Note: the PDK is modified. The flow below ran on ASAP7 with modified .lib files, in which the cells' delays, pin capacitances and power were randomly rescaled. The results are therefore not those of the original ASAP7. The other PDK files (.lef, .gds, wire RC) are unchanged.

File: config.mk
export PLATFORM = asap7
export DESIGN_NAME = interval_timer_ctrl_flat
export DESIGN_NICKNAME = d
export VERILOG_FILES = /design/src/rtl/timer_pkg.sv /design/src/rtl/interval_timer_ctrl_if.sv /design/src/rtl/tick_counter.sv /design/src/rtl/interval_timer_ctrl.sv /design/src/flat_wrapper.sv
export SDC_FILE = /design/constraint.sdc
export NUM_CORES = 1
export LEC_CHECK = 0
export ABC_AREA = 1
export BC_NLDM_LIB_FILES = /design/modified/asap7sc7p5t_AO_RVT_FF_nldm_211120.lib /design/modified/asap7sc7p5t_INVBUF_RVT_FF_nldm_220122.lib /design/modified/asap7sc7p5t_OA_RVT_FF_nldm_211120.lib /design/modified/asap7sc7p5t_SIMPLE_RVT_FF_nldm_211120.lib /design/modified/asap7sc7p5t_SEQ_RVT_FF_nldm_220123.lib
export BUFFER_PORTS_ARGS = -buffer_cell BUFx2_ASAP7_75t_R
export CAP_MARGIN = 20
export CORE_MARGIN = 1.5
export CORE_UTILIZATION = 52
export CORNER = BC
export DETAILED_ROUTE_END_ITERATION = 6
export PLACE_DENSITY = 0.82
export SLEW_MARGIN = 10
export SYNTH_ARGS = -nofsm -noshare
export SYNTH_HDL_FRONTEND = slang
export SYNTH_HIERARCHICAL = 1
export SYNTH_MINIMUM_KEEP_SIZE = 0
export SYNTH_SLANG_ARGS = --single-unit
export TNS_END_PERCENT = 10
File: constraint.sdc
# times in ps, capacitances in fF
create_clock -name clk -period 118 [get_ports clk]
set_input_delay 23.6 -clock clk [delete_from_list [all_inputs] [get_ports clk]]
set_output_delay 23.6 -clock clk [all_outputs]
set_load 2 [all_outputs]
File: src/rtl/timer_pkg.sv
// ---------------------------------------------------------------------------
// timer_pkg
//   Shared types and constants for the interval timer controller.
//   - state_e   : controller FSM states
//   - DEF_CNT_W : default counter / compare width
//   - DEF_PRE_W : default prescaler width
//   - OVF_W     : width of the missed-interrupt counter (TIMER_OVF_CNT_EN builds)
// ---------------------------------------------------------------------------
package timer_pkg;

  localparam int DEF_CNT_W = 8;
  localparam int DEF_PRE_W = 4;
  localparam int OVF_W     = 8;

  typedef enum logic [1:0] {
    IDLE = 2'd0,
    LOAD = 2'd1,
    RUN  = 2'd2,
    HOLD = 2'd3
  } state_e;

endpackage

File: src/rtl/interval_timer_ctrl_if.sv
// ---------------------------------------------------------------------------
// interval_timer_ctrl_if
//   Control/status bundle between the register side (master) and the
//   interval timer controller (slave).
//   master -> slave : start, stop, hold, periodic, cmp_val, prescale, irq_ack
//   slave -> master : busy, expired, irq, cnt_out, ovf_cnt (TIMER_OVF_CNT_EN)
//   Optional macro: TIMER_OVF_CNT_EN adds the ovf_cnt status field.
// ---------------------------------------------------------------------------
interface interval_timer_ctrl_if #(
  parameter int CNT_W = timer_pkg::DEF_CNT_W,
  parameter int PRE_W = timer_pkg::DEF_PRE_W
);

  logic             start;
  logic             stop;
  logic             hold;
  logic             periodic;
  logic [CNT_W-1:0] cmp_val;
  logic [PRE_W-1:0] prescale;
  logic             irq_ack;
  logic             busy;
  logic             expired;
  logic             irq;
  logic [CNT_W-1:0] cnt_out;
`ifdef TIMER_OVF_CNT_EN
  logic [timer_pkg::OVF_W-1:0] ovf_cnt;
`endif

  modport master (
    output start, stop, hold, periodic, cmp_val, prescale, irq_ack,
    input  busy, expired, irq, cnt_out
`ifdef TIMER_OVF_CNT_EN
    , ovf_cnt
`endif
  );

  modport slave (
    input  start, stop, hold, periodic, cmp_val, prescale, irq_ack,
    output busy, expired, irq, cnt_out
`ifdef TIMER_OVF_CNT_EN
    , ovf_cnt
`endif
  );

endinterface

File: src/rtl/tick_counter.sv
// ---------------------------------------------------------------------------
// tick_counter
//   CNT_W-bit up-counter datapath owned by interval_timer_ctrl.
//   clk, res_n : clock, asynchronous active-low reset
//   en_i       : count up by one
//   clr_i      : synchronous clear, wins over en_i
//   cnt_o      : current count
// ---------------------------------------------------------------------------
module tick_counter #(
  parameter int CNT_W = timer_pkg::DEF_CNT_W
) (
  input  logic             clk,
  input  logic             res_n,
  input  logic             en_i,
  input  logic             clr_i,
  output logic [CNT_W-1:0] cnt_o
);

  logic [CNT_W-1:0] cnt_q;

  // NOTE: sequential state is written with <= so every flop samples the
  // pre-edge values, independent of statement order.
  always_ff @(posedge clk or negedge res_n) begin
    if (!res_n)     cnt_q <= '0;
    else if (clr_i) cnt_q <= '0;
    else if (en_i)  cnt_q <= cnt_q + 1'b1;
  end

  assign cnt_o = cnt_q;

endmodule

File: src/rtl/interval_timer_ctrl.sv
// ---------------------------------------------------------------------------
// interval_timer_ctrl
//   Programmable interval timer controller. A prescaler produces ticks every
//   (prescale+1) clocks; each tick advances tick_counter until it equals the
//   latched compare value, at which point the counter is cleared, expired
//   pulses for one cycle and the sticky irq is set. One-shot runs return to
//   IDLE on the match, periodic runs keep going.
//   clk, res_n : clock, asynchronous active-low reset
//   bus        : interval_timer_ctrl_if.slave (control in, status out)
//   Optional macro: TIMER_OVF_CNT_EN adds a saturating missed-irq counter.
// ---------------------------------------------------------------------------
module interval_timer_ctrl
  import timer_pkg::*;
#(
  parameter int CNT_W = DEF_CNT_W,
  parameter int PRE_W = DEF_PRE_W
) (
  input logic                  clk,
  input logic                  res_n,
  interval_timer_ctrl_if.slave bus
);

  state_e           state_q, state_d;
  logic [PRE_W-1:0] pre_q, pre_d;
  logic [PRE_W-1:0] pre_lat_q;
  logic [CNT_W-1:0] cmp_lat_q;
  logic             periodic_lat_q;
  logic             busy_q, expired_q, irq_q;
  logic [CNT_W-1:0] cnt;

  logic load, active, adv, tick, match;

  assign load   = (state_q == LOAD);
  assign active = (state_q == RUN) || (state_q == HOLD);
  // The timer only advances in a cycle with no stop/start/hold request, so a
  // restart discards any tick that would have landed on the same edge. HOLD
  // resumes counting in the very cycle hold drops, so the freeze lasts exactly
  // as many clocks as hold is high.
  assign adv    = active && !bus.stop && !bus.start && !bus.hold;
  assign tick   = adv && (pre_q == pre_lat_q);
  assign match  = tick && (cnt == cmp_lat_q);

  always_comb begin
    // NOTE: every always_comb output gets a default first so no path leaves
    // it unassigned, which would infer a latch.
    state_d = state_q;
    pre_d   = pre_q;

    if (bus.stop) begin
      state_d = IDLE;
    end else if (bus.start) begin
      state_d = LOAD;
    end else begin
      unique case (state_q)
        IDLE: state_d = IDLE;
        LOAD: state_d = RUN;
        RUN, HOLD: begin
          if (bus.hold)                       state_d = HOLD;
          else if (match && !periodic_lat_q)  state_d = IDLE;
          else                                state_d = RUN;
        end
        default: state_d = IDLE;
      endcase
    end

    if (load || bus.stop) pre_d = '0;
    else if (adv)         pre_d = tick ? '0 : pre_q + 1'b1;
  end

  always_ff @(posedge clk or negedge res_n) begin
    if (!res_n) begin
      state_q        <= IDLE;
      pre_q          <= '0;
      pre_lat_q      <= '0;
      cmp_lat_q      <= '0;
      periodic_lat_q <= 1'b0;
      busy_q         <= 1'b0;
      expired_q      <= 1'b0;
      irq_q          <= 1'b0;
    end else begin
      state_q   <= state_d;
      pre_q     <= pre_d;
      busy_q    <= (state_d != IDLE);
      expired_q <= match;
      if (load) begin
        pre_lat_q      <= bus.prescale;
        cmp_lat_q      <= bus.cmp_val;
        periodic_lat_q <= bus.periodic;
      end
      // A match in the same cycle as irq_ack keeps the interrupt asserted.
      if (match)            irq_q <= 1'b1;
      else if (bus.irq_ack) irq_q <= 1'b0;
    end
  end

  tick_counter #(.CNT_W(CNT_W)) u_tick_counter (
    .clk   (clk),
    .res_n (res_n),
    .en_i  (tick && !match),
    .clr_i (load || bus.stop || match),
    .cnt_o (cnt)
  );

`ifdef TIMER_OVF_CNT_EN
  logic [OVF_W-1:0] ovf_q;

  // Counts matches that land while the previous interrupt is still pending.
  always_ff @(posedge clk or negedge res_n) begin
    if (!res_n)                                    ovf_q <= '0;
    else if (bus.irq_ack)                          ovf_q <= '0;
    else if (match && irq_q && (ovf_q != '1))      ovf_q <= ovf_q + 1'b1;
  end

  assign bus.ovf_cnt = ovf_q;
`endif

  assign bus.busy    = busy_q;
  assign bus.expired = expired_q;
  assign bus.irq     = irq_q;
  assign bus.cnt_out = cnt;

endmodule

File: src/flat_wrapper.sv
// flat-port wrapper written by rule: the top's interface ports become plain ports
module interval_timer_ctrl_flat import timer_pkg::*;
#(
  parameter int CNT_W = DEF_CNT_W,
  parameter int PRE_W = DEF_PRE_W
)
  (clk, res_n, bus_start, bus_stop, bus_hold, bus_periodic, bus_cmp_val, bus_prescale, bus_irq_ack, bus_busy, bus_expired, bus_irq, bus_cnt_out);
  interval_timer_ctrl_if #(.CNT_W(CNT_W), .PRE_W(PRE_W)) bus_i ();
  input logic clk;
  input logic res_n;
  input wire logic [$bits(bus_i.start)-1:0] bus_start;
  input wire logic [$bits(bus_i.stop)-1:0] bus_stop;
  input wire logic [$bits(bus_i.hold)-1:0] bus_hold;
  input wire logic [$bits(bus_i.periodic)-1:0] bus_periodic;
  input wire logic [$bits(bus_i.cmp_val)-1:0] bus_cmp_val;
  input wire logic [$bits(bus_i.prescale)-1:0] bus_prescale;
  input wire logic [$bits(bus_i.irq_ack)-1:0] bus_irq_ack;
  output wire logic [$bits(bus_i.busy)-1:0] bus_busy;
  output wire logic [$bits(bus_i.expired)-1:0] bus_expired;
  output wire logic [$bits(bus_i.irq)-1:0] bus_irq;
  output wire logic [$bits(bus_i.cnt_out)-1:0] bus_cnt_out;
  assign bus_i.start = bus_start;
  assign bus_i.stop = bus_stop;
  assign bus_i.hold = bus_hold;
  assign bus_i.periodic = bus_periodic;
  assign bus_i.cmp_val = bus_cmp_val;
  assign bus_i.prescale = bus_prescale;
  assign bus_i.irq_ack = bus_irq_ack;
  assign bus_busy = bus_i.busy;
  assign bus_expired = bus_i.expired;
  assign bus_irq = bus_i.irq;
  assign bus_cnt_out = bus_i.cnt_out;
  interval_timer_ctrl #(.CNT_W(CNT_W), .PRE_W(PRE_W)) u_core (.clk(clk), .res_n(res_n), .bus(bus_i));
endmodule
File: asap7_excerpts/config.mk
# Excerpt of asap7/config.mk
# The design's config.mk overrides what is set with ?=.
export DONT_USE_CELLS          = *x1p*_ASAP7* *xp*_ASAP7*
export DONT_USE_CELLS          += SDF* ICG*
export IO_PLACER_H             ?= M4
export IO_PLACER_V             ?= M5
export MIN_ROUTING_LAYER       ?= M2
export MIN_CLK_ROUTING_LAYER   ?= M4
export MAX_ROUTING_LAYER       ?= M7
File: asap7_excerpts/tech.lef
# Excerpt of asap7/lef/asap7_tech_1x_201209.lef
LAYER M1
  TYPE ROUTING ;
  DIRECTION VERTICAL ;
  PITCH 0.036 ;
  WIDTH 0.018 ;
END M1
LAYER M2
  TYPE ROUTING ;
  DIRECTION HORIZONTAL ;
  WIDTH 0.018 ;
  PITCH 0.045 0.036 ;
END M2
LAYER M3
  TYPE ROUTING ;
  DIRECTION VERTICAL ;
  PITCH 0.036 ;
  WIDTH 0.018 ;
END M3
LAYER M4
  TYPE ROUTING ;
  DIRECTION HORIZONTAL ;
  PITCH 0.048 ;
  WIDTH 0.024 ;
END M4
LAYER M5
  TYPE ROUTING ;
  DIRECTION VERTICAL ;
  PITCH 0.048 ;
  WIDTH 0.024 ;
END M5
LAYER M6
  TYPE ROUTING ;
  DIRECTION HORIZONTAL ;
  PITCH 0.064 ;
  WIDTH 0.032 ;
END M6
LAYER M7
  TYPE ROUTING ;
  DIRECTION VERTICAL ;
  PITCH 0.064 ;
  WIDTH 0.032 ;
  TYPE ROUTING ;
  DIRECTION VERTICAL ;
END M7
# Excerpt of asap7/lef/asap7sc7p5t_28_R_1x_220121a.lef
SITE asap7sc7p5t
  CLASS CORE ;
  SIZE 0.054 BY 0.270 ;
END asap7sc7p5t
File: asap7_excerpts/setRC.tcl
# Excerpt of asap7/setRC.tcl
# Resistance in kohm and capacitance in fF, per um of wire. Final timing uses extracted values instead.
set_layer_rc -layer M2 -resistance 4.62311E-02 -capacitance 1.84542E-01
set_layer_rc -layer M3 -resistance 3.63251E-02 -capacitance 1.53955E-01
set_layer_rc -layer M4 -resistance 2.03083E-02 -capacitance 1.89434E-01
set_layer_rc -layer M5 -resistance 1.93005E-02 -capacitance 1.71593E-01
set_layer_rc -layer M6 -resistance 1.18619E-02 -capacitance 1.76146E-01
set_layer_rc -layer M7 -resistance 1.25311E-02 -capacitance 1.47030E-01
set_wire_rc -signal -resistance 3.23151E-02 -capacitance 1.73323E-01
set_wire_rc -clock -resistance 5.13971E-02 -capacitance 1.44549E-01
File: asap7_excerpts/modified/cells.lib
/* modified .lib (not the original values) */
/* Excerpt of the modified library that the flow read. It holds, for a selection of cell families,
   the type with the most instances after synthesis of run 1. Some cells of the worst setup path
   after synthesis of run 1 are included. Delay tables are given for some arcs of that path, cut to
   the rows and columns near its slews and loads. The other tables are samples, cut to their first
   index points. Units and nominal conditions, the same in each file, are given once. Everything
   else is left out. */
/* /design/modified/asap7sc7p5t_AO_RVT_FF_nldm_211120.lib (modified) */
library (asap7sc7p5t_AO_RVT_FF_nldm_211120) {
  delay_model : table_lookup;
  capacitive_load_unit (1,ff);
  leakage_power_unit : "1pW";
  time_unit : "1ps";
  voltage_unit : "1V";
  input_threshold_pct_fall : 50;
  input_threshold_pct_rise : 50;
  nom_voltage : 0.77;
  output_threshold_pct_fall : 50;
  output_threshold_pct_rise : 50;
  slew_lower_threshold_pct_fall : 10;
  slew_lower_threshold_pct_rise : 10;
  slew_upper_threshold_pct_fall : 90;
  slew_upper_threshold_pct_rise : 90;
  lu_table_template (delay_template_7x7_x1) {
    variable_1 : input_net_transition;
    variable_2 : total_output_net_capacitance;
  }
  cell (AO21x1_ASAP7_75t_R) {
    area : 0.08748;
    leakage_power () {
      value : 93.4972;
    }
    pin (Y) {
      direction : output;
      function : "(A1 * A2) + (B)";
      timing () {
        related_pin : "A1";
        timing_sense : positive_unate;
        timing_type : combinational;
        cell_rise (delay_template_7x7_x1) {
          index_1 ("5, 10, 20");
          index_2 ("0.72, 1.44");
          values ( \
            "10.0905, 11.952", \
            "10.809, 12.6735", \
            "11.9986, 13.8972" \
          );
        }
      }
    }
    pin (A1) {
      direction : input;
      capacitance : 0.626208;
    }
    pin (A2) {
      direction : input;
      capacitance : 0.640515;
    }
    pin (B) {
      direction : input;
      capacitance : 0.640808;
    }
  }
}
/* /design/modified/asap7sc7p5t_INVBUF_RVT_FF_nldm_220122.lib (modified) */
library (asap7sc7p5t_INVBUF_RVT_FF_nldm_211120) {
  lu_table_template (delay_template_7x7_x1) {
    variable_1 : input_net_transition;
    variable_2 : total_output_net_capacitance;
  }
  power_lut_template (power_template_7x7_x1) {
    variable_1 : input_transition_time;
    variable_2 : total_output_net_capacitance;
  }
  cell (BUFx2_ASAP7_75t_R) {
    area : 0.0729;
    leakage_power () {
      value : 116.551;
    }
    pin (Y) {
      direction : output;
      function : "A";
      timing () {
        related_pin : "A";
        timing_sense : positive_unate;
        timing_type : combinational;
        cell_rise (delay_template_7x7_x1) {
          index_1 ("5, 10");
          index_2 ("1.44, 2.88");
          values ( \
            "6.67316, 7.87582", \
            "7.475, 8.67459" \
          );
        }
      }
    }
    pin (A) {
      direction : input;
      capacitance : 0.502027;
    }
  }
  cell (INVx1_ASAP7_75t_R) {
    area : 0.04374;
    leakage_power () {
      value : 34.5732;
    }
    pin (Y) {
      direction : output;
      function : "!A";
      timing () {
        related_pin : "A";
        timing_sense : negative_unate;
        timing_type : combinational;
        cell_fall (delay_template_7x7_x1) {
          index_1 ("5, 10, 20");
          index_2 ("0.72, 1.44");
          values ( \
            "2.29984, 3.12561", \
            "2.89611, 3.88899", \
            "3.64629, 4.9785" \
          );
        }
      }
      internal_power () {
        related_pin : "A";
        rise_power (power_template_7x7_x1) {
          index_1 ("5, 10");
          index_2 ("0.72, 1.44, 2.88");
          values ( \
            "0.174848, 0.180077, 0.184368", \
            "0.168348, 0.171496, 0.174681" \
          );
        }
      }
    }
    pin (A) {
      direction : input;
      capacitance : 0.55381;
    }
  }
}
/* /design/modified/asap7sc7p5t_OA_RVT_FF_nldm_211120.lib (modified) */
library (asap7sc7p5t_OA_RVT_FF_nldm_211120) {
  lu_table_template (delay_template_7x7_x1) {
    variable_1 : input_net_transition;
    variable_2 : total_output_net_capacitance;
  }
  cell (OA21x2_ASAP7_75t_R) {
    area : 0.10206;
    leakage_power () {
      value : 181.141;
    }
    pin (Y) {
      direction : output;
      function : "(A1 * B) + (A2 * B)";
      timing () {
        related_pin : "A1";
        timing_sense : positive_unate;
        timing_type : combinational;
        cell_rise (delay_template_7x7_x1) {
          index_1 ("5, 10");
          index_2 ("1.44, 2.88");
          values ( \
            "7.89005, 9.16665", \
            "8.6273, 9.9042" \
          );
        }
      }
    }
    pin (A1) {
      direction : input;
      capacitance : 0.562705;
    }
    pin (A2) {
      direction : input;
      capacitance : 0.590126;
    }
    pin (B) {
      direction : input;
      capacitance : 0.579052;
    }
  }
}
/* /design/modified/asap7sc7p5t_SIMPLE_RVT_FF_nldm_211120.lib (modified) */
library (asap7sc7p5t_SIMPLE_RVT_FF_nldm_250407) {
  lu_table_template (delay_template_7x7) {
    variable_1 : input_net_transition;
    variable_2 : total_output_net_capacitance;
  }
  power_lut_template (power_template_7x7) {
    variable_1 : input_transition_time;
    variable_2 : total_output_net_capacitance;
  }
  cell (AND4x2_ASAP7_75t_R) {
    area : 0.11664;
    cell_leakage_power : 59.4196;
    leakage_power () {
      value : 59.4196;
    }
    pin (Y) {
      direction : output;
      function : "(A * B * C * D)";
      timing () {
        related_pin : "A";
        timing_sense : positive_unate;
        timing_type : combinational;
        cell_rise (delay_template_7x7) {
          index_1 ("5, 10, 20");
          index_2 ("1.44, 2.88");
          values ( \
            "13.5901, 15.4574", \
            "14.2605, 16.1258", \
            "15.7635, 17.6252" \
          );
        }
      }
    }
    pin (A) {
      direction : input;
      capacitance : 0.558321;
    }
    pin (B) {
      direction : input;
      capacitance : 0.521596;
    }
    pin (C) {
      direction : input;
      capacitance : 0.519662;
    }
    pin (D) {
      direction : input;
      capacitance : 0.534733;
    }
  }
  cell (NAND2x1_ASAP7_75t_R) {
    area : 0.08748;
    cell_leakage_power : 70.1019;
    leakage_power () {
      value : 70.1019;
    }
    pin (Y) {
      direction : output;
      function : "(!A) + (!B)";
      timing () {
        related_pin : "B";
        timing_sense : negative_unate;
        timing_type : combinational;
        cell_rise (delay_template_7x7) {
          index_1 ("5, 10, 20");
          index_2 ("0.72, 1.44, 2.88");
          values ( \
            "3.05251, 4.07292, 6.01583", \
            "3.8239, 4.85903, 6.8062", \
            "4.92264, 6.2916, 8.45975" \
          );
        }
      }
      internal_power () {
        related_pin : "B";
        rise_power (power_template_7x7) {
          index_1 ("5, 10, 20");
          index_2 ("0.72, 1.44, 2.88");
          values ( \
            "0.251222, 0.274667, 0.296119", \
            "0.22913, 0.24947, 0.27313", \
            "0.221319, 0.233488, 0.249813" \
          );
        }
      }
    }
    pin (A) {
      direction : input;
      capacitance : 0.809235;
    }
    pin (B) {
      direction : input;
      capacitance : 0.810412;
    }
  }
  cell (NAND2x2_ASAP7_75t_R) {
    area : 0.1458;
    pin (Y) {
      direction : output;
      function : "(!A) + (!B)";
      timing () {
        related_pin : "B";
        timing_sense : negative_unate;
        timing_type : combinational;
        cell_rise (delay_template_7x7) {
          index_1 ("5, 10, 20");
          index_2 ("2.88, 5.76, 11.52");
          values ( \
            "4.13682, 6.09222, 9.88222", \
            "4.92053, 6.88524, 10.7005", \
            "6.35275, 8.53482, 12.3627" \
          );
        }
      }
    }
    pin (A) {
      direction : input;
      capacitance : 1.57432;
    }
    pin (B) {
      direction : input;
      capacitance : 1.66632;
    }
  }
  cell (NAND3x2_ASAP7_75t_R) {
    area : 0.2916;
    pin (Y) {
      direction : output;
      function : "(!A) + (!B) + (!C)";
      timing () {
        related_pin : "C";
        timing_sense : negative_unate;
        timing_type : combinational;
        cell_rise (delay_template_7x7) {
          index_1 ("5, 10");
          index_2 ("1.44, 2.88");
          values ( \
            "5.39823, 6.42919", \
            "6.19365, 7.23465" \
          );
        }
      }
    }
    pin (A) {
      direction : input;
      capacitance : 2.16832;
    }
    pin (B) {
      direction : input;
      capacitance : 2.1157;
    }
    pin (C) {
      direction : input;
      capacitance : 1.96298;
    }
  }
  cell (NOR2x2_ASAP7_75t_R) {
    area : 0.1458;
    cell_leakage_power : 86.2434;
    leakage_power () {
      value : 86.2434;
    }
    pin (Y) {
      direction : output;
      function : "(!A * !B)";
      timing () {
        related_pin : "A";
        timing_sense : negative_unate;
        timing_type : combinational;
        cell_rise (delay_template_7x7) {
          index_1 ("5, 10");
          index_2 ("1.44, 2.88, 5.76");
          values ( \
            "4.78079, 6.13053, 8.76603", \
            "5.62205, 7.01876, 9.67029" \
          );
        }
      }
    }
    pin (A) {
      direction : input;
      capacitance : 1.70773;
    }
    pin (B) {
      direction : input;
      capacitance : 1.80353;
    }
  }
  cell (OR4x1_ASAP7_75t_R) {
    area : 0.10206;
    cell_leakage_power : 57.3637;
    leakage_power () {
      value : 57.3637;
    }
    pin (Y) {
      direction : output;
      function : "(A) + (B) + (C) + (D)";
      timing () {
        related_pin : "A";
        timing_sense : positive_unate;
        timing_type : combinational;
        cell_rise (delay_template_7x7) {
          index_1 ("5, 10, 20");
          index_2 ("0.72, 1.44");
          values ( \
            "6.04146, 7.28886", \
            "6.90468, 8.15358", \
            "8.0946, 9.3684" \
          );
        }
      }
    }
    pin (A) {
      direction : input;
      capacitance : 0.47299;
    }
    pin (B) {
      direction : input;
      capacitance : 0.441824;
    }
    pin (C) {
      direction : input;
      capacitance : 0.44088;
    }
    pin (D) {
      direction : input;
      capacitance : 0.453919;
    }
  }
  cell (TIEHIx1_ASAP7_75t_R) {
    area : 0.04374;
    cell_leakage_power : 1.26268;
    leakage_power () {
      value : 1.26268;
    }
    pin (H) {
      direction : output;
      function : "1";
    }
  }
  cell (XNOR2x1_ASAP7_75t_R) {
    area : 0.17496;
    cell_leakage_power : 219.724;
    leakage_power () {
      value : 219.724;
    }
    pin (Y) {
      direction : output;
      function : "(A * B) + (!A * !B)";
      timing () {
        related_pin : "A";
        timing_sense : non_unate;
        timing_type : combinational;
        cell_rise (delay_template_7x7) {
          index_1 ("5, 10");
          index_2 ("0.72, 1.44, 2.88");
          values ( \
            "4.74458, 6.01234, 8.44851", \
            "5.74819, 6.99206, 9.42624" \
          );
        }
      }
    }
    pin (A) {
      direction : input;
      capacitance : 1.31135;
    }
    pin (B) {
      direction : input;
      capacitance : 1.32541;
    }
  }
}
/* /design/modified/asap7sc7p5t_SEQ_RVT_FF_nldm_220123.lib (modified) */
library (asap7sc7p5t_SEQ_RVT_FF_nldm_220123) {
  lu_table_template (delay_template_7x7) {
    variable_1 : input_net_transition;
    variable_2 : total_output_net_capacitance;
  }
  power_lut_template (passive_power_template_7x1) {
    variable_1 : input_transition_time;
  }
  cell (DFFASRHQNx1_ASAP7_75t_R) {
    area : 0.37908;
    leakage_power () {
      value : 156.35;
    }
    pin (QN) {
      direction : output;
      function : "IQN";
      timing () {
        related_pin : "CLK";
        timing_sense : non_unate;
        timing_type : rising_edge;
        cell_fall (delay_template_7x7) {
          index_1 ("5, 10");
          index_2 ("1.44, 2.88, 5.76, 11.52");
          values ( \
            "31.9482, 36.9377, 44.548, 56.8213", \
            "33.1625, 38.1527, 45.7607, 58.0335" \
          );
        }
      }
    }
    pin (CLK) {
      direction : input;
      capacitance : 0.4629;
      internal_power () {
        when : "(!D * !RESETN * !SETN * !QN)";
        rise_power (passive_power_template_7x1) {
          index_1 ("5, 10, 20");
          values ( \
            "0.26091, 0.257135, 0.253478" \
          );
        }
      }
    }
    pin (D) {
      direction : input;
      capacitance : 0.573555;
    }
    pin (RESETN) {
      direction : input;
      capacitance : 0.738676;
    }
    pin (SETN) {
      direction : input;
      capacitance : 1.0713;
    }
    ff (IQN,IQNN) {
      clear : "!SETN";
      clocked_on : "CLK";
      next_state : "!D";
      preset : "!RESETN";
    }
  }
}
# results with the modified .lib
* After elaboration in Yosys (flattened, before gate mapping) *
Index checks and enable logic that the tools add are counted.

word-level totals
  bits in registers = 30

operators by class
  add/subtract/negate cells = 2
  eq/ne operators = 5
  multiplexer cells = 12
  reductions and logical operators = 21

operators with widths
  kind                                           number
  2-to-1 mux 8 bit                               2
  2-to-1 mux 4 bit                               3
  adder 8 x 1 -> 8 bit, second input constant    1
  == test 8 bit                                  1
  2-to-1 mux 2 bit                               4
  nonzero test 2 bit                             4
  logical AND 1 bit                              7
  one-hot mux 2 bit (3 select lines)             1
  logical NOT 1 bit                              5
  adder 4 x 1 -> 4 bit, second input constant    1
  == test 2 bit, second input constant           2
  == test 4 bit                                  1
  logical OR 1 bit                               3
  == test 2 x 1 -> 1 bit, second input constant  1
  logical NOT 2 bit                              1
  2-to-1 mux 1 bit                               2
  OR reduction 2 bit                             1

* Depth between registers and ports, before layout *
Gate-level depths: netlist of run 1.

  depth in word-level cells = 14
  gate-level depth with buffers = 18
  gate-level depth less buffers = 18

* Hierarchy *
The synthesis of run 1 kept the hierarchy.

modules (own cells, without submodules)
  module               instances  cells each  area an instance (um^2)  seq. area each (um^2)
  interval_timer_ctrl  1          155         20.849                   8.340
  tick_counter         1          64          8.063                    3.033

* Worst setup path before layout of run 1 *
No wires, ideal clock.

  path type = register to register
  start = register u_core.u_tick_counter.cnt_q[2], in the netlist u_core/u_tick_counter/cnt_o[2]
  end = register u_core.u_tick_counter.cnt_q[7], in the netlist u_core/u_tick_counter/cnt_o[7]
  arrival = 108.6 ps
  data required time = 106.6 ps
  setup slack = -2.0 ps
  cell stages (with the launch flop) = 18
  period minus slack after synthesis = 120.0 ps
  cells stage by stage = DFFASRHQNx1 -> INVx1 -> INVx1 -> NAND2x1 -> NAND2x1 -> NAND2x1 -> INVx4 -> NAND2x2 -> NOR2x2 -> NAND2x2 -> NAND2x1 -> INVx3 -> NAND2x2 -> NAND3x2 -> INVx2 -> NAND3x1 -> INVx2 -> NOR2x2

on the way
  word-level cells in the longest chain between the ends = 5
  elaborated cells on any way between the ends = 9
  classes of those cells = 1 x add/sub; 1 x eq/ne; 2 x mux; 5 x reduce/logical

RTL lines
  item                                                          line                RTL
  start: declaration                                            tick_counter.sv:19  logic [CNT_W-1:0] cnt_q;
  start signal: assignment                                      tick_counter.sv:26  else if (en_i) cnt_q <= cnt_q + 1'b1;
  branches (longest 5 deep; another with adder 8 x 1 -> 8 bit)  n/a

Parallel ways; which one is timed is not known. The select of a mux whose other input is x is not followed.
A chain may end at the register's enable or synchronous reset.

* Worst setup path after layout of run 1 *
  start = register u_core.u_tick_counter.cnt_q[2], in the netlist u_core/u_tick_counter/cnt_o[2]
  end = register u_core.u_tick_counter.cnt_q[6], in the netlist u_core/u_tick_counter/cnt_o[6]

Same word-level chain as after synthesis.

* Cells and area after synthesis of run 1, for the excerpt's cell types *
cells by type
  cell type         number  area of all instances (um^2)
  NAND2x1           59      5.161
  INVx1             43      1.881
  DFFASRHQNx1       30      11.372
  OA21x2            13      1.327
  NAND2x2           11      1.604
  NOR2x2            6       0.875
  NAND3x2           4       1.166
  XNOR2x1           4       0.700
  AO21x1            2       0.175
  BUFx2             2       0.146
  TIEHIx1           2       0.087
  AND4x2            1       0.117
  OR4x1             1       0.102
  other types (12)  41      4.199
  total             219     28.912

* Worst setup path after synthesis of run 1, arc by arc *
No wires, ideal clock.

start of the path
  path type = register to register
  clock arrival at the launching flip-flop = 0.0 ps

arcs
  cell type    pins     transitions  input transition (ps)  fanout  load (fF)  cell delay (ps)  output arrival (ps)
  DFFASRHQNx1  CLK->QN  rise->fall   0.0                    3       3.05       36.2             36.2
  INVx1        A->Y     fall->rise   21.8                   4       4.17       9.8              46.0
  INVx1        A->Y     rise->fall   14.1                   1       0.81       3.3              49.3
  NAND2x1      B->Y     fall->rise   3.8                    1       0.81       3.0              52.3
  NAND2x1      B->Y     rise->fall   6.2                    2       1.34       3.3              55.6
  NAND2x1      B->Y     fall->rise   4.4                    1       2.10       4.9              60.5
  INVx4        A->Y     rise->fall   8.5                    1       1.53       2.2              62.6
  NAND2x2      A->Y     fall->rise   2.2                    2       2.78       4.2              66.9
  NOR2x2       B->Y     rise->fall   6.3                    1       1.67       4.6              71.5
  NAND2x2      B->Y     fall->rise   6.1                    3       3.04       4.4              75.9
  NAND2x1      B->Y     rise->fall   7.2                    1       1.59       3.7              79.6
  INVx3        A->Y     fall->rise   5.0                    9       9.00       5.5              85.0
  NAND2x2      A->Y     rise->fall   9.5                    3       4.23       4.6              89.7
  NAND3x2      C->Y     fall->rise   6.2                    3       2.86       6.6              96.3
  INVx2        A->Y     rise->fall   9.2                    1       1.07       2.4              98.7
  NAND3x1      A->Y     fall->rise   2.6                    1       1.07       3.6              102.3
  INVx2        A->Y     rise->fall   7.9                    1       1.71       2.7              105.0
  NOR2x2       A->Y     fall->rise   3.1                    1       0.57       3.7              108.6

at the end point
  arrival = 108.6 ps
  data required time = 106.6 ps
  setup slack = -2.0 ps

# results with the modified .lib
==> impl_metrics.toml, run 1 <==
[power_and_ir_drop]
leakage_nw = 20.96
ir_worst_vdd_mv = 5.317
power.density_nw_per_um2 = 20300
power_uw = 723.3

[routing]
avgRoutedWirePerCell_um = 1.282
firstDrtPassIters = 2
routed_wl_um = 450
antenna_left = 0
drt_drc_violations_left = 0
via_count = 1852
drtIter0Drc = 38
via_per_inst = 5.276

[global_routing]
grt_max_degree = 31
track_usage = 0.05312
grt_pass1_vias = 1802
grt_first_pass_wirelength_um = 770
grt_overflow = 0

[die]
dieArea_um2 = 109.3
core_um2 = 53.93
initial_core_util = 0.5361
fp-row-count = 27
die_h_um = 10.46
die_x_um = 10.46
io_pins = 30

[place]
place_congestion = 0.5128
placedCellCount = 339
hpwl_um = 370
portBuffers = 29

[setup_path]
rr_worst_depth = 16
rr_startpoint = "u_core/u_tick_counter/cnt_o[2]$_DFFE_PN0P_"
worstPathCellList = "INVx2 > INVx1 > NAND2x1 > NAND2x1 > NAND2x1 > INVx4 > NAND2x2 > NOR2x2 > NAND2x2 > NAND2x1 > INVx3 > BUFx3 > OAI21x1 > INVx1 > NAND2x1 > INVx2"
crit_path_end_kind = "flop"
path_class = "flop to flop"
critPathBufInv = 7
cp_slowest_cell = "DFFASRHQNx1"
rrSetupSlack_ps = 4
critPathLaunchType = "flop"
crit_path_frequent_cell = "NAND2x1"
path_delay_family = "flip-flops"
reg2reg_to = "u_core/u_tick_counter/cnt_o[6]$_DFFE_PN0P_"
cp.arrival_ps = 122
crit_fanout = 7
critPathMaxStageDelay_ps = 36
cp.required_ps = 126

[clock_network]
clk_latency_ps = 19
cts_buffers = 5
path_clk_slew_ps = 12
htreeDepth = 2
cts-root-buf = "BUFx2"
tritoncts = "built"
clkSinkCount = 30
cts_buffer_depth = 2

[sta]
min_period_ps = 114.2
period_share = 0.9679
final.setup.tns_ps = 0
maxSlewViolCount = 0
relSlewSlack = 0.8407
fmax_mhz = 8755
whs_ps = 4.532
tightestPinTransition_ps = 50.98
setup_viol = 0
fin_skew_ps = 2.617
rsz0062_at_grt = "no"
hold_viol_final = 0

[min_path]
hold_end = "u_core/bus.irq$_DFFE_PN0P_"
whs_path_depth = 2
hold_start = "bus_irq_ack"
min_path_type = "primary input to flop"

[yosys]
synth_top_area_frac = 0.3933
yosysMostFrequentCell = "NAND2x1"
ys_ff_latch = 30
synth_top_cell_by_area = "DFFASRHQNx1"
synthArstFlopShare = 1.000
synthTopCellsByCount = "59 x NAND2x1, 43 x INVx1, 30 x DFFASRHQNx1, 13 x INVx2, 13 x OA21x2"
synth_area_leaders = "DFFASRHQNx1 39%, NAND2x1 18%, INVx1 6.5%, NAND2x2 5.5%, OA21x2 4.6%"
ys_types = 25
postSynthAreaPerCell_um2 = 0.1320
yosys_warnings = 34
seq_area_frac_synth = 0.3933
synth_ff_type = "DFFASRHQNx1"
netlist_area_um2 = 28.91
syn_inst = 219

[cells_and_area]
layout.nets = 315
num_antenna_cells = 0
layout.cells.non_filler = 351
drive_gt1_frac = 0.3670
syn2layout_area_growth_pct = 23.25

[job]
cap_violations = 0

[status]
status = "completed"
==> layer usage <==
layer / GRT usage / vias up / wire, um
M1: - / 750 / -
M3: 0.1088 / 78 / 229
M7: 0 / - / 0
M6: 0 / 0 / 0
M2: 0.1135 / 1003 / 173
M4: 0.01497 / 21 / 29
M5: 0.02115 / 0 / 18
==> per-stage QoR <==
stage,area [um^2],utilization,setup slack [ps]
6_report,35.63,0.6607,3.786
5_1_grt,35.63,0.6607,0.1364
3_5_place_dp,34.66,0.6426,4.905
4_1_cts,35.25,0.6537,2.885
3_3_place_gp,34.66,0.6426,7.514
2_1_floorplan,30.15,-,0.08546
==> where the power goes <==
part	internal, mW	leakage, nW	total (mW)	switching (mW)
clock	0.0672	0.464	0.202	0.135
sequential	0.250	2.72	0.279	0.0288
combinational	0.124	17.8	0.242	0.118
==> worst max path at each step <==
stage	startpoint	end	slack, ps	depth (start not counted)
floorplan	u_core/u_tick_counter/cnt_o[3]$_DFFE_PN0P_	u_core/u_tick_counter/cnt_o[7]$_DFFE_PN0P_	0.09	17
global placement	u_core/u_tick_counter/cnt_o[6]$_DFFE_PN0P_	u_core/u_tick_counter/cnt_o[7]$_DFFE_PN0P_	8	15
detailed placement	u_core/u_tick_counter/cnt_o[6]$_DFFE_PN0P_	u_core/u_tick_counter/cnt_o[7]$_DFFE_PN0P_	5	15
CTS	u_core/u_tick_counter/cnt_o[6]$_DFFE_PN0P_	u_core/u_tick_counter/cnt_o[7]$_DFFE_PN0P_	3	15
global route	u_core/u_tick_counter/cnt_o[4]$_DFFE_PN0P_	u_core/u_tick_counter/cnt_o[7]$_DFFE_PN0P_	0.1	17
finish	u_core/u_tick_counter/cnt_o[2]$_DFFE_PN0P_	u_core/u_tick_counter/cnt_o[6]$_DFFE_PN0P_	4	16
==> area by class of cell <==
type,instances,area [um^2]
Sequential cell,30,11.37
Timing Repair Buffer,44,3.426
Clock inverter,3,0.2333
Fill cell,309,18.30
Clock buffer,5,0.3645
Inverter,59,2.931
Tie cell,30,1.312
Multi-Input combinational cell,126,14.42
Tap cell,54,1.575
==> cells in the final DEF (no fill, tap or decap) <==
cell,netlist,routed
INVx2,13,16
NOR2x1,2,2
OA211x2,1,1
INVx1,43,40
XOR2x1,2,2
AO21x1,2,2
INVx3,1,3
BUFx3,0,15
AND2x2,1,1
NAND3x2,4,4
AND3x1,1,1
TIEHIx1,2,30
DFFASRHQNx1,30,30
NOR2x2,6,6
XNOR2x1,4,4
AND3x2,1,1
NAND2x2,11,11
AND4x2,1,1
OAI21x1,9,9
OR4x1,1,1
AND4x1,1,1
NAND3x1,7,7
BUFx2,2,34
NAND2x1,59,59
INVx4,2,3
OA21x2,13,13
==> state kept, by name, summed over array words and instances (netlist names) <==
| name | cells |
|---|---|
| u_core/pre_lat_q | 4 |
| u_core/cmp_lat_q | 8 |
| u_core/bus.expired | 1 |
| u_core/state_q | 2 |
| u_core/u_tick_counter/cnt_o | 8 |
| u_core/pre_q | 4 |
| u_core/bus.irq | 1 |
| u_core/periodic_lat_q | 1 |
| u_core/bus.busy | 1 |
==> cell families (layout without fill, tap and decap cells) <==
| family | count (synthesis) | in the layout | synth area share |
|---|---|---|---|
| and+or+nand+nor | 95 | 95 | 0.3701 |
| xor gates and xnor gates | 6 | 6 | 0.03631 |
| DFF | 30 | 30 | 0.3933 |
| AOI/OAI and AO/OA | 25 | 25 | 0.09228 |
| other | 2 | 30 | 0.003026 |
| buffers and inverters | 61 | 111 | 0.1049 |
==> timing repair <==
item / CTS / global route
setup endpoints to repair: 0 / 5
hold buffers: 0 / 0
resized for setup: 0 / 2
setup buffers: 0 / 4
Power figures use the tool's default switching activity.
==> run 2: changes to the inputs <==
--- a/config.mk
+++ b/config.mk
@@ -13,7 +13,7 @@
 export CORE_UTILIZATION = 52
 export CORNER = BC
 export DETAILED_ROUTE_END_ITERATION = 6
-export PLACE_DENSITY = 0.82
+export PLACE_DENSITY = 0.85
 export SLEW_MARGIN = 10
 export SYNTH_ARGS = -nofsm -noshare
 export SYNTH_HDL_FRONTEND = slang
# results with the modified .lib
==> impl_metrics.toml, run 2 (synthesis gave the netlist of run 1 again) <==
[status]
status = "completed"

[place]
hpwl_um = 363.7
place_congestion = 0.5222
portBuffers = 29

[setup_path]
critPathMaxStageDelay_ps = 35
path_class = "flop to flop"
crit_path_end_kind = "flop"
critPathBufInv = 6
path_delay_family = "simple AND/OR/NAND/NOR gates"
critPathLaunchType = "flop"
cp.required_ps = 125
cp.arrival_ps = 121
crit_fanout = 4
cp_slowest_cell = "DFFASRHQNx1"
crit_path_frequent_cell = "NAND2x1"
worstPathCellList = "INVx2 > INVx1 > NAND2x1 > NAND2x1 > NAND2x1 > INVx1 > NAND2x2 > NOR2x2 > NAND2x2 > NAND2x1 > INVx3 > NAND2x2 > NAND3x2 > INVx2 > NAND3x1 > INVx2 > NOR2x2"

[sta]
fmax_mhz = 8781
whs_ps = 5.181
period_share = 0.9651
maxSlewViolCount = 0
min_period_ps = 113.9
tightestPinTransition_ps = 50.19
relSlewSlack = 0.8432
fin_skew_ps = 1.676
setup_viol = 0
final.setup.tns_ps = 0
hold_viol_final = 0

[die]
io_pins = 30
die_x_um = 10.46
initial_core_util = 0.5361
core_um2 = 53.93
fp-row-count = 27
dieArea_um2 = 109.3
die_h_um = 10.46

[global_routing]
grt_pass1_vias = 1817
track_usage = 0.05398
grt_overflow = 0
grt_first_pass_wirelength_um = 788
grt_max_degree = 31

[routing]
antenna_left = 0
via_count = 1847
routed_wl_um = 451
via_per_inst = 5.277
drt_drc_violations_left = 0
drtIter0Drc = 13
firstDrtPassIters = 2
avgRoutedWirePerCell_um = 1.289

[clock_network]
tritoncts = "built"
postCtsHoldBufs = 0
htreeDepth = 2
cts-root-buf = "BUFx2"
cts_buffers = 5
clk_latency_ps = 18
cts_buffer_depth = 2
path_clk_slew_ps = 12
clkSinkCount = 30

[cells_and_area]
final_common_cell = "NAND2x1"
num_antenna_cells = 0
layout.nets = 314
layout_common_cells = "59 x NAND2x1, 40 x INVx1, 35 x BUFx2"
final_core_util = 0.6596
syn2layout_area_growth_pct = 23.05
drive_gt1_frac = 0.3649

[power_and_ir_drop]
power.density_nw_per_um2 = 20450
power_uw = 727.4
ir_worst_vdd_mv = 5.247
leakage_nw = 21.00

[min_path]
min_path_type = "primary input to flop"

[job]
cap_violations = 0
## run 2: changes by cell type in the layout (fill, tap and decap cells not counted), sizes merged
cell  previous run  this run
INV             62        60
BUF             49        50
## run 2: path summary, 6_finish.rpt
path	slack (ps)	cells past startpoint	endpoint	start
worst min-delay path	5	2	u_core/bus.irq$_DFFE_PN0P_	bus_irq_ack
worst max-delay path	4	17	u_core/u_tick_counter/cnt_o[7]$_DFFE_PN0P_	u_core/u_tick_counter/cnt_o[4]$_DFFE_PN0P_
max in group asynchronous	98	1	u_core/bus.busy$_DFF_PN0_	res_n
worst min register to register	28	1	u_core/bus.irq$_DFFE_PN0P_	u_core/bus.irq$_DFFE_PN0P_
worst max register to register	4	17	u_core/u_tick_counter/cnt_o[7]$_DFFE_PN0P_	u_core/u_tick_counter/cnt_o[4]$_DFFE_PN0P_
min in group asynchronous	10	1	u_core/u_tick_counter/cnt_o[1]$_DFFE_PN0P_	res_n
## run 2: where the power goes
part	total (mW)	internal, mW	switching, mW
clock	0.209	0.0850	0.124
combinational	0.237	0.121	0.116
sequential	0.281	0.251	0.0304
total	0.727	0.457	0.271
## run 2: per-layer routing
layer,GRT usage,wire length (um),vias up
M1,-,-,746
M2,0.1138,175,1022
M3,0.1096,227,60
M4,0.01899,30,19
M5,0.02039,17,0
M6,0,0,0
M7,0,0,-
## run 2: timing repair
action | 4_1_cts | 5_1_grt
endpoints found under the setup margin | 0 | 2
endpoints found under the hold margin | 0 | 0
resized for setup | 0 | 2
setup buffers | 0 | 3
## run 2: worst register-to-register path, delay by kind of cell, from the launching register on
family / cells / stage delay (ps)
buffers and inverters: 6 / 20
flip-flops: 1 / 35
AND/OR/NAND/NOR: 11 / 48
## run 2: per-stage QoR
stage          cell area (um^2)  setup slack, ps  std cells
5_1_grt                   35.58          -0.1545        350
2_1_floorplan             30.15          0.08546        247
3_5_place_dp              34.66            6.037        339
4_1_cts                   35.28            4.216        347
6_report                  35.58            4.114        350
3_3_place_gp              34.66            7.692        339
## run 2: area by class of cell
cell class,instances,area (um^2)
well taps,54,1.575
fillers,294,18.36
tie cells,30,1.312
clock inverters,1,0.07290
clock buffers,7,0.5540
repair buffers,43,3.339
inverters,59,2.931
multi-input cells,126,14.42
flip-flops and latches,30,11.37
==> run 3: changes to the inputs <==
--- a/config.mk
+++ b/config.mk
@@ -10,10 +10,10 @@
 export BUFFER_PORTS_ARGS = -buffer_cell BUFx2_ASAP7_75t_R
 export CAP_MARGIN = 20
 export CORE_MARGIN = 1.5
-export CORE_UTILIZATION = 52
+export CORE_UTILIZATION = 55
 export CORNER = BC
 export DETAILED_ROUTE_END_ITERATION = 6
-export PLACE_DENSITY = 0.85
+export PLACE_DENSITY = 0.86
 export SLEW_MARGIN = 10
 export SYNTH_ARGS = -nofsm -noshare
 export SYNTH_HDL_FRONTEND = slang
==> constraint.sdc (replaced) <==
# times in ps, capacitances in fF
create_clock -name clk -period 110 [get_ports clk]
set_input_delay 22 -clock clk [delete_from_list [all_inputs] [get_ports clk]]
set_output_delay 22 -clock clk [all_outputs]
set_load 2 [all_outputs]
# results with the modified .lib
==> impl_metrics.toml, run 3 (synthesis gave the netlist of run 1 again) <==
[setup_path]
cp_slowest_cell = "DFFASRHQNx1"
crit_fanout = 3
cp.required_ps = 117
cp.arrival_ps = 119
worstPathCellList = "INVx2 > XOR2x1 > NAND2x1 > INVx2 > NAND2x2 > NOR2x2 > NAND2x2 > NAND2x2 > INVx3 > NAND2x2 > NAND3x2 > INVx2 > NAND3x1 > INVx2 > NOR2x2"
rr_startpoint = "u_core/u_tick_counter/cnt_o[6]$_DFFE_PN0P_"
critPathBufInv = 5
crit_path_end_kind = "flop"
critPathLaunchType = "flop"
critPathMaxStageDelay_ps = 35
crit_start = "u_core/u_tick_counter/cnt_o[6]$_DFFE_PN0P_"
path_class = "flop to flop"
path_delay_family = "simple AND/OR/NAND/NOR gates"

[clock_network]
clkSinkCount = 30
clk_latency_ps = 18
cts_buffer_depth = 2
path_clk_slew_ps = 11
cts_buffers = 5
postCtsHoldBufs = 0
htreeDepth = 2
cts-root-buf = "BUFx2"
tritoncts = "built"

[sta]
relSlewSlack = 0.8462
tightestPinTransition_ps = 49.23
whs_ps = 2.597
setup_slack_ps = -1.443
fin_skew_ps = 1.723
min_period_ps = 111.4
period_share = 1.013
fmax_mhz = 8973
maxSlewViolCount = 0
setup_viol = 2
rsz0062_at_grt = "yes"
hold_viol_final = 0

[global_routing]
grt_max_degree = 31
track_usage = 0.05408
m4_usage = 0.02097
grt_first_pass_wirelength_um = 715
grt_overflow = 0
m2_usage = 0.1180
grtUsagem3 = 0.1019
grt_pass1_vias = 1738
grt-busiest-layer = "M2"

[die]
fp-row-count = 26
die_x_um = 10.25
io_pins = 30
initial_core_util = 0.5692
die_h_um = 10.25
dieArea_um2 = 105.1
core_um2 = 50.80

[cells_and_area]
drive_gt1_frac = 0.3861
num_antenna_cells = 0
layout.nets = 321
layout_common_cells = "57 x NAND2x1, 40 x INVx1, 35 x BUFx2"
final_core_util = 0.7135
final_common_cell = "NAND2x1"
final_area_um2 = 36.25
fillCellCount = 268
syn2layout_area_growth_pct = 25.37

[power_and_ir_drop]
p_clk_frac = 0.282
combPwrFrac = 0.331
switching_share = 0.3687
leakage_nw = 22.31
power.density_nw_per_um2 = 21480
netSwitchingPower_uw = 287.0
seq_power_share = 0.386
ir_worst_vdd_mv = 5.140
intPower_uw = 491.5

[place]
place_congestion = 0.4965
portBuffers = 29
hpwl_um = 362.7
dp_worst_setup_slack_ps = 0.4636
dpl_cell_area_um2 = 35.30

[routing]
routed_wl_um = 430
drt_drc_violations_left = 0
firstDrtPassIters = 2
drtIter0Drc = 25
avgRoutedWirePerCell_um = 1.211
via_per_inst = 5.124
via_count = 1819
antenna_left = 0

[min_path]
hold_start = "bus_irq_ack"
min_path_type = "primary input to flop"

[job]
cap_violations = 0

[status]
status = "finished, violations left"
violations = "negative setup slack"
==> run 3: what timing repair did <==
action	CTS	global route
pin swaps	2	5
cloned	0	0
resized for setup	0	4
setup endpoints to repair	2	8
setup buffers	0	2
==> run 3: metal layers <==
layer  vias to the layer above  wire length, um
M2                         971              166
M5                           0               22
M4                          18               35
M3                          69              205
M1                         761                -
M6                           0                0
M7                           -                0
==> run 3: final cells by class <==
class	count	area, um^2	area share
Multi-Input combinational cell	126	14.54	0.4010
Sequential cell	30	11.37	0.3138
Timing Repair Buffer	50	3.951	0.1090
Inverter	59	2.931	0.08085
Tap cell	52	1.516	0.04183
Tie cell	30	1.312	0.03620
Clock buffer	7	0.5540	0.01529
Clock inverter	1	0.07290	0.002011
==> run 3: final timing paths <==
check,end,slack (ps),cells past startpoint
worst max-delay path,u_core/u_tick_counter/cnt_o[7]$_DFFE_PN0P_,-1,15
worst min-delay path,u_core/bus.irq$_DFFE_PN0P_,3,2
worst max register to register,u_core/u_tick_counter/cnt_o[7]$_DFFE_PN0P_,-1,15
worst min register to register,u_core/bus.irq$_DFFE_PN0P_,27,1
max in group asynchronous,u_core/state_q[0]$_DFF_PN0_,90,1
min in group asynchronous,u_core/u_tick_counter/cnt_o[1]$_DFFE_PN0P_,7,1
==> run 3: per-stage QoR <==
step,power [mW],std cells,TNS (ps)
after floorplan,0.5128,247,-29.80
after global placement,0.5586,345,0
after detailed placement,0.5631,345,0
after CTS,0.7836,353,-0.9244
after global routing,0.8089,355,-21.40
final,0.7786,355,-1.508
==> run 3: power by group through the flow <==
stage / logic [mW] / registers (mW) / clock network (mW)
3_5_place_dp: 0.257 / 0.306 / 0
3_3_place_gp: 0.254 / 0.305 / 0
5_1_grt: 0.269 / 0.304 / 0.236
4_1_cts: 0.258 / 0.302 / 0.223
2_1_floorplan: 0.207 / 0.306 / 0
6_report: 0.258 / 0.301 / 0.220
